`config.mk`:
```
export PLATFORM = asap7
export DESIGN_NAME = chunked_addsub_seq
export DESIGN_NICKNAME = d
export VERILOG_FILES = /design/src/rtl/chunked_addsub_seq.sv
export SDC_FILE = /design/constraint.sdc
export NUM_CORES = 1
export LEC_CHECK = 0
export BUFFER_PORTS_ARGS = -buffer_cell BUFx4_ASAP7_75t_R
export CORE_ASPECT_RATIO = 1.1
export CORE_MARGIN = 1.5
export CORE_UTILIZATION = 35
export CORNER = WC
export CTS_CLUSTER_SIZE = 14
export DETAILED_ROUTE_END_ITERATION = 10
export PLACE_DENSITY = 0.55
export SKIP_CTS_REPAIR_TIMING = 1
export SLEW_MARGIN = 10
export SYNTH_ARGS = -nofsm -noshare
export SYNTH_HDL_FRONTEND = slang
export SYNTH_SLANG_ARGS = --single-unit
export TNS_END_PERCENT = 100
```
`constraint.sdc`:
```
# times in ps, capacitances in fF
create_clock -name clk -period 864 [get_ports clk]
set_input_delay 172.8 -clock clk [delete_from_list [all_inputs] [get_ports clk]]
set_output_delay 172.8 -clock clk [all_outputs]
set_load 2 [all_outputs]
```
`src/rtl/chunked_addsub_seq.sv`:
```
// Multi-cycle wide adder/subtractor: processes CHUNK bits per cycle with a registered
// carry/borrow between chunks, valid/ready on both sides, flags delivered with the result.
module chunked_addsub_seq #(
  parameter int unsigned WIDTH = 32,
  parameter int unsigned CHUNK = 8
) (
  input  logic             clk,
  input  logic             rst_n,
  input  logic             in_valid,
  output logic             in_ready,
  input  logic             op_sub,
  input  logic [WIDTH-1:0] a,
  input  logic [WIDTH-1:0] b,
  input  logic             cin,
  output logic             out_valid,
  input  logic             out_ready,
  output logic [WIDTH-1:0] result,
  output logic             cout,
  output logic             ovf,
  output logic             zero
);

  localparam int unsigned NCHUNK = WIDTH / CHUNK;
  localparam int unsigned CW     = (NCHUNK > 1) ? $clog2(NCHUNK) : 1;

  typedef enum logic [1:0] {StIdle, StRun, StDone} state_e;

  state_e           state_q;
  logic [WIDTH-1:0] a_q, b_q, result_q;
  logic             sub_q, carry_q;
  logic [CW-1:0]    cnt_q;
  logic             out_valid_q, cout_q, ovf_q, zero_q;

  logic [CHUNK:0]   chunk_sum;
  logic [WIDTH-1:0] res_next;
  logic             last_chunk, msb_cin;

  // Operand registers shift right each RUN cycle, so the active chunk is always the low bits.
  always_comb begin
    chunk_sum  = {1'b0, a_q[CHUNK-1:0]} + {1'b0, b_q[CHUNK-1:0]} + {{CHUNK{1'b0}}, carry_q};
    res_next   = result_q;
    for (int j = 0; j < int'(NCHUNK); j++) begin
      if (cnt_q == CW'(j)) res_next[j*CHUNK +: CHUNK] = chunk_sum[CHUNK-1:0];
    end
    last_chunk = (cnt_q == CW'(NCHUNK - 1));
    // Carry into the MSB recovered from the MSB sum bit.
    msb_cin    = a_q[CHUNK-1] ^ b_q[CHUNK-1] ^ chunk_sum[CHUNK-1];
  end

  always_ff @(posedge clk or negedge rst_n) begin
    if (!rst_n) begin
      state_q     <= StIdle;
      a_q         <= '0;
      b_q         <= '0;
      sub_q       <= 1'b0;
      carry_q     <= 1'b0;
      cnt_q       <= '0;
      result_q    <= '0;
      out_valid_q <= 1'b0;
      cout_q      <= 1'b0;
      ovf_q       <= 1'b0;
      zero_q      <= 1'b0;
    end else begin
      unique case (state_q)
        StIdle: begin
          if (in_valid) begin
            a_q     <= a;
            b_q     <= op_sub ? ~b : b;
            sub_q   <= op_sub;
            carry_q <= op_sub ? ~cin : cin;
            cnt_q   <= '0;
            state_q <= StRun;
          end
        end
        StRun: begin
          result_q <= res_next;
          carry_q  <= chunk_sum[CHUNK];
          a_q      <= a_q >> CHUNK;
          b_q      <= b_q >> CHUNK;
          cnt_q    <= cnt_q + CW'(1);
          if (last_chunk) begin
            cout_q      <= sub_q ^ chunk_sum[CHUNK];
            ovf_q       <= msb_cin ^ chunk_sum[CHUNK];
            zero_q      <= (res_next == '0);
            out_valid_q <= 1'b1;
            state_q     <= StDone;
          end
        end
        StDone: begin
          if (out_ready) begin
            out_valid_q <= 1'b0;
            state_q     <= StIdle;
          end
        end
        default: state_q <= StIdle;
      endcase
    end
  end

  assign in_ready  = (state_q == StIdle);
  assign out_valid = out_valid_q;
  assign result    = result_q;
  assign cout      = cout_q;
  assign ovf       = ovf_q;
  assign zero      = zero_q;

endmodule
```
# [Yosys cells after proc, flatten, opt, wreduce, memory -nomap -nowiden]
# Cells that the tools add are included.
[word_totals] rom_bits=0 n_memories=0 register_bits=106 input_bits=70 output_inout_bits=37 mem_bits_rw=0 word_cells=59 latch_bits=0
[classes] n_lt_le_gt_ge=0 reduce_logical=10 n_addsub=3 bitwise=6 shift=0 n_eq_ne=8 n_mul=0 n_div=0 mux=21
[ops] cell="case mux 32 bit (2 select lines)" count=2
[ops] cell="two-way mux 32 bit" count=3
[ops] cell="zero test 32 bit" count=1
[ops] cell="two-way mux 8 bit" count=4
[ops] cell="inverter 32 bit" count=1
[ops] cell="adder 8 x 8 -> 9 bit" count=1
[ops] cell="adder 9 x 1 -> 9 bit" count=1
[ops] cell="two-way mux 2 bit" count=4
[ops] cell="equality test 2 bit, second input constant" count=3
[ops] cell="!= test 2 bit, second input constant" count=3
[ops] cell="case mux 2 bit (3 select lines)" count=1
[ops] cell="AND reduction 2 bit" count=3
[ops] cell="AND reduction 3 bit" count=2
[ops] cell="equality test 2 x 1 -> 1 bit, second input constant" count=2
[ops] cell="zero test 2 bit" count=2
[ops] cell="two-way mux 1 bit" count=4
[ops] cell="case mux 1 bit (2 select lines)" count=2
[ops] cell="case mux 2 bit (2 select lines)" count=1
[ops] cell="nonzero test 2 bit" count=2
[ops] cell="XOR 1 bit" count=4
[ops] cell="adder 2 x 1 -> 2 bit, second input constant" count=1
[ops] cell="inverter 1 bit" count=1

# [Depth between registers and ports, before layout]
# Gate-level depths: netlist of run 1.
[logic_depth] ltp_word=4 mapped_depth=11 depth_no_buf=11

# [Worst setup path after synthesis of run 1]
# Ideal clock, no wire load.
[synth_timing] kind="register -> register" start="register a_q[0]" end="register zero_q, in the netlist zero" path_stages_with_launch=10 setup_ps=33.8 arrival_time_ps=593.2 period_less_slack_ps=627.0 slack_ps=237.0 path_cell_list="DFFASRHQNx1 -> INVx1 -> FAx1 -> INVx1 -> FAx1 -> AND5x1 -> AND5x1 -> AND5x1 -> AND5x1 -> AO21x2"
[synth_via] elab_chain_len=4
[synth_lines] element="start: declaration" line="29" source="logic [WIDTH-1:0] a_q, b_q, result_q;"
[synth_lines] element="start signal: assignment" line="78" source="a_q <= a_q >> CHUNK;"
[synth_lines] element="adder 8 x 8 -> 9 bit *" line="40" source="chunk_sum = {1'b0, a_q[CHUNK-1:0]} + {1'b0, b_q[CHUNK-1:0]} + {{CHUNK{1'b0}}, carry_q};"
[synth_lines] element="adder 9 x 1 -> 9 bit *" line="40"
[synth_lines] element="two-way mux 8 bit" line="43" source="if (cnt_q == CW'(j)) res_next[j*CHUNK +: CHUNK] = chunk_sum[CHUNK-1:0];"
[synth_lines] element="zero test 32 bit *" line="84" source="zero_q <= (res_next == '0);"
[synth_lines] element="end signal: assignment" line="84"
[synth_lines] element="end: declaration" line="32" source="logic out_valid_q, cout_q, ovf_q, zero_q;"
# Every way passes the cells marked *; elsewhere a longest branch is shown, timed or not.
# A chain may end at the register's enable or synchronous reset.

# [Worst setup path in the final report of run 1]
# Same ends and word-level chain as after synthesis.

==> results of run 1 <==
-- cell families (layout without fill, tap and decap cells) --
group	count (synthesis)	in the layout
AOI/OAI and AO/OA	222	222
xor gates and xnor gates	46	46
adders and majority gates	7	7
buffers and inverters	136	209
DFF	106	106
other	1	106
and+or+nand+nor	108	108
-- state kept, by name, indices dropped and copies added (netlist names), 2 cells and up --
| name | cells |
|---|---|
| b_q | 32 |
| cnt_q | 2 |
| result | 32 |
| state_q | 2 |
| a_q | 32 |
-- layer usage --
metal | up-vias | track usage [%] | wire length, µm
M6 | 4 | 0 | 0
M1 | 2387 | - | -
M7 | - | 0.06033 | 2
M4 | 65 | 2.550 | 172
M3 | 336 | 13.10 | 985
M2 | 3572 | 14.80 | 799
M5 | 4 | 1.709 | 67
-- through the flow --
step / power (µW) / setup slack (ps) / instances
2_1_floorplan: 629.5 / 237.0 / 731
3_3_place_gp: 698.5 / 209.3 / 912
3_5_place_dp: 704.5 / 198.1 / 912
4_1_cts: 767.5 / 189.2 / 928
5_1_grt: 797.1 / 159.9 / 928
6_report: 762.7 / 187.1 / 928
-- area by class of cell --
class / instances / share of cell area, %
Multi-Input combinational cell: 383 / 40.00
Sequential cell: 106 / 36.54
Tap cell: 124 / 3.288
Clock buffer: 9 / 0.8353
Tie cell: 106 / 4.216
Clock inverter: 7 / 1.498
Inverter: 80 / 3.235
Timing Repair Buffer: 113 / 10.38
-- synthesized netlist by cell type, drive strengths merged (3+ instances only) --
library cell / number / area [µm²]
NAND2: 36 / 3.149
OAI22: 26 / 3.791
INV: 80 / 3.558
MAJ: 5 / 0.6561
OR2: 6 / 0.5249
AND3: 14 / 1.225
AO21: 47 / 4.141
DFFASRHQN: 106 / 40.18
XNOR2: 38 / 6.094
AND2: 17 / 1.487
AND4: 3 / 0.3062
XOR2: 8 / 1.283
AND5: 5 / 0.5832
AO22: 27 / 3.543
OA21: 27 / 2.756
OR3: 14 / 1.225
OAI21: 14 / 1.633
AOI21: 28 / 3.266
NOR2: 10 / 0.8748
OA211: 31 / 3.616
BUF: 56 / 4.374
AO32: 12 / 1.400
-- path summary, 6_finish.rpt --
check	startpoint	to	slack, ps
worst max-delay path	a_q[0]	zero	187
worst min-delay path	a_q[23]	a_q[23]	81
worst max register to register	a_q[0]	zero	187
worst min register to register	a_q[23]	a_q[23]	81
max in group asynchronous	rst_n	a_q[8]	545
min in group asynchronous	rst_n	result[17]	105
-- cells in the final DEF, fill, tap and decap left out, drive strengths merged, types with 6 or more instances in the layout --
cell type	netlist	routed
OR2	6	6
AND2	17	17
AOI21	28	28
OA211	31	31
OAI21	14	14
NAND2	36	36
NOR2	10	10
BUF	56	122
INV	80	83
AND3	14	14
AO32	12	12
XOR2	8	8
AO21	47	47
AO22	27	27
DFFASRHQN	106	106
OR3	14	14
OA21	27	27
TIEHI	1	106
XNOR2	38	38
OAI22	26	26
-- critical path: cells and delay by family, from the launching register on --
kind | cells | cell delay (ps)
flip-flops | 1 | 102
buffers and inverters | 2 | 59
adder cells (fa/ha/maj) | 2 | 190
AND/OR/NAND/NOR | 4 | 268
AO/OA/AOI/OAI | 1 | 31
-- power breakdown --
group	total (µW)	switching, µW	internal, µW
Combinational	458	232	226
Sequential	240	50.1	189
Clock	64.6	44.2	20.4
==> flow_metrics.py, run 1 <==
metrics = {
    "clock_tree": {
        "cts_buffer_depth": 2,
        "cts.clk_slew.worst_paths_ps": 53,
        "clock_latency_ps": 103,
        "cts_root_buffer": "BUFx4",
        "cts_tree": "done",
        "numCtsBuffers": 9,
        "cts-htree-levels": 3,
        "cts.sinks": 106,
    },
    "yosys": {
        "synth.avg_cell_area_um2": 0.1472,
        "seq_area_frac_synth_pct": 43.61,
        "synth_comb_area_leader": "compound AO/OA/AOI/OAI gates",
        "synth_compound_area_share_pct": 28.04,
        "synth_cell_types": 38,
        "synth-simple-area-share_pct": 10.54,
        "yosys_warnings": 1,
        "synthCells": 626,
        "synth_xor_area_share_pct": 8.006,
        "ys_ff_latch": 106,
        "synth_fa_ha_area_share_pct": 1.155,
        "synth_flop_cell": "DFFASRHQNx1",
        "async_flop_share_pct": 100.0,
        "synth_area_um2": 92.15,
    },
    "routing": {
        "drt_iter0_drc": 152,
        "drc": 0,
        "postRouteAntennaNets": 0,
        "via_count": 6368,
        "wl_per_cell_um": 2.186,
        "viasPerCell": 6.862,
        "drtPass1Iterations": 4,
        "drt-total-wl_um": 2029,
    },
    "setup_path": {
        "crit_arrival_ps": 752,
        "cp.required_ps": 939,
        "crit_path_max_incr_delay_ps": 141,
        "crit_top_cell": "AND5x1",
        "worstRegToRegCells": 9,
        "cp-start-kind": "register",
        "critPathMaxFanout": 5,
        "worst-setup-path-type": "register to register",
        "crit_slowest_cell": "FAx1",
        "end_kind": "register",
        "crit_chain": "INVx1, FAx1, INVx1, FAx1, AND5x1, AND5x1, AND5x1, AND5x1, AO21x2",
    },
    "sta": {
        "finalSetupViolCount": 0,
        "tightest_slew_ps": 258.7,
        "rsz0062_at_grt": "no",
        "drv_slew": 0,
        "max_freq_ghz": 1.477,
        "fin_crit_sh_pct": 78.35,
        "fin_worst_skew_ps": 8.820,
        "fin_hold_ws_ps": 81.08,
        "fin_setup_tns_ps": 0,
        "finalHoldViolCount": 0,
        "maxSlewHeadroom_pct": 19.15,
        "min_period_ps": 676.9,
    },
    "finish": {
        "regArea_um2": 40.18,
        "multi_input_area_um2": 43.99,
        "nFillCells": 1298,
        "stdcell_area_um2": 110.0,
        "antenna-diode-count": 0,
        "drive_gt1_share_pct": 33.58,
        "final_core_util_pct": 42.53,
        "final_nets": 871,
        "area_growth_pct": 19.33,
    },
    "status": {
        "outcome": "finished clean",
    },
    "placed_design": {
        "gp_congestion": 0.5685,
        "dp_hpwl_um": 1509,
        "port_buffers": 106,
        "placed_area_um2": 107.4,
    },
    "global_route": {
        "grt_usage_pct": 6.588,
        "grt_max_degree": 84,
        "grt_pass1_vias": 6029,
        "overflow": 0,
        "grt_pass1_wl_um": 3184,
    },
    "floorplan": {
        "die_y_um": 20.02,
        "die_w_um": 18.47,
        "core_area_um2": 258.5,
        "ios": 107,
        "start_util_pct": 35.64,
        "rows": 62,
        "die_area_um2": 369.7,
    },
    "hold_path": {
        "hp-class": "register to register",
        "min_path_cells": 1,
    },
    "power": {
        "vdd_drop_max_uv": 2200,
        "cellPowerDensity_nw_per_um2": 6936,
        "power.leakage_uw": 0.9559,
    },
    "run": {
        "timing.max_cap.violations": 0,
    },
}
(Power assumes the default switching activity.)
==> run 2: changes to the inputs <==
Settings changed: PLACE_DENSITY 0.55 to 0.57.
Clock period 864 ps to 570 ps, I/O delays scaled along.
==> flow_metrics.py, run 2 (synthesis results as in run 1) <==
metrics = {
    "setup_path": {
        "end_kind": "register",
        "cp.required_ps": 643,
        "crit_arrival_ps": 666,
        "worst-setup-path-type": "register to register",
        "critPathMaxFanout": 4,
        "cp-start-kind": "register",
    },
    "routing": {
        "wl_per_cell_um": 2.167,
        "drc": 0,
        "viasPerCell": 6.868,
        "drt_iter0_drc": 155,
        "via_count": 6573,
        "postRouteAntennaNets": 0,
        "drtPass1Iterations": 3,
        "drt-total-wl_um": 2074,
    },
    "finish": {
        "area_growth_pct": 21.17,
        "final_common_cell": "BUFx4",
        "stdcell_count": 957,
        "stdcell_area_um2": 111.7,
        "drive_gt1_share_pct": 36.25,
        "final_nets": 900,
        "final_cell_mix": "BUFx4 (115), DFFASRHQNx1 (106), TIEHIx1 (106), INVx1 (76), AO21x1 (45)",
        "antenna-diode-count": 0,
    },
    "floorplan": {
        "ios": 107,
        "die_w_um": 18.47,
        "start_util_pct": 35.64,
        "die_y_um": 20.02,
        "die_area_um2": 369.7,
        "rows": 62,
        "core_area_um2": 258.5,
    },
    "placed_design": {
        "dp.cells": 934,
        "placed_area_um2": 109.1,
        "gp_congestion": 0.5801,
        "port_buffers": 106,
        "dp_hpwl_um": 1548,
    },
    "sta": {
        "max_freq_ghz": 1.687,
        "drv_slew": 0,
        "tightest_slew_ps": 234.9,
        "fin_crit_sh_pct": 104.0,
        "rsz0062_at_grt": "yes",
        "setup_slack_ps": -22.90,
        "finalSetupViolCount": 1,
        "fin_worst_skew_ps": 7.795,
        "finalHoldViolCount": 0,
        "maxSlewHeadroom_pct": 26.61,
        "min_period_ps": 592.9,
    },
    "clock_tree": {
        "cts-htree-levels": 3,
        "numCtsBuffers": 9,
        "cts.clk_slew.worst_paths_ps": 51,
        "clock_latency_ps": 100,
        "cts_root_buffer": "BUFx4",
        "cts_tree": "done",
        "cts_buffer_depth": 2,
        "cts.sinks": 106,
    },
    "global_route": {
        "grt_pass1_wl_um": 3234,
        "grt_usage_pct": 6.653,
        "grt_max_degree": 63,
        "overflow": 0,
        "grt_pass1_vias": 6193,
    },
    "status": {
        "outcome": "finished with violations",
        "violations": "negative setup slack",
    },
    "power": {
        "power.leakage_uw": 0.9916,
        "vdd_drop_max_uv": 3335,
        "cellPowerDensity_nw_per_um2": 10730,
    },
    "hold_path": {
        "hp-class": "input pin to async pin",
    },
    "run": {
        "timing.max_cap.violations": 0,
    },
}
==> run 2: cell count changes in the layout (fill, tap and decap cells not counted), moves of 2 or more <==
cell   delta
INVx1     -2
INVx2     +2
INVx5     +2
BUFx2    +22
BUFx3     +5
==> run 2: path summary, 6_finish.rpt <==
| check | start | to | slack (ps) | cells past startpoint |
|---|---|---|---|---|
| max in group asynchronous | rst_n | a_q[8] | 363 | 2 |
| min in group clk | out_ready | state_q[1] | 44 | 3 |
| max reg2reg | a_q[0] | zero | -23 | 10 |
| max | a_q[0] | zero | -23 | 10 |
| min | rst_n | result[9] | 18 | 1 |
| min reg2reg | a_q[14] | a_q[14] | 82 | 1 |
==> run 2: power breakdown <==
group	internal [µW]	total, µW	switching (µW)
combinational	375	749	373
sequential	287	355	67.6
clock	29.6	94.2	64.6
total	692	1200	505
==> run 2: critical path: stages, from the launching register on <==
cell	delay [ps]
DFFASRHQNx1	108
INVx2	22
FAx1	32
INVx1	28
FAx1	74
BUFx3	41
AND5x1	54
AND5x1	62
AND5x1	56
AND5x1	58
AO21x2	30
==> run 2: area by class of cell <==
cell class / instances / area [µm²]
flip-flops and latches: 106 / 40.18
clock inverters: 7 / 0.9623
tie cells: 106 / 4.636
multi-input cells: 383 / 44.05
fillers: 1286 / 146.9
well taps: 124 / 3.616
repair buffers: 142 / 13.71
inverters: 80 / 3.587
clock buffers: 9 / 0.9185
==> run 2: per-layer routing <==
layer	GRT usage [%]	wire length [µm]
M7	0	0
M6	0	0
M5	1.794	61
M4	1.931	172
M3	13.61	1032
M2	15.03	808
==> run 2: stage by stage <==
step | TNS (ps) | total power, µW | hold slack, ps | utilization (%) | setup slack [ps]
floorplan | -43.87 | 953.8 | 79.15 | - | -43.87
global placement | -44.86 | 1091 | 82.10 | 42.22 | -44.86
detailed placement | -61.45 | 1100 | 83.29 | 42.22 | -61.45
CTS | -83.27 | 1191 | 32.95 | 42.95 | -70.27
global route | -57.28 | 1250 | 24.03 | 43.19 | -41.37
finish | -22.90 | 1198 | 18.36 | 43.19 | -22.90
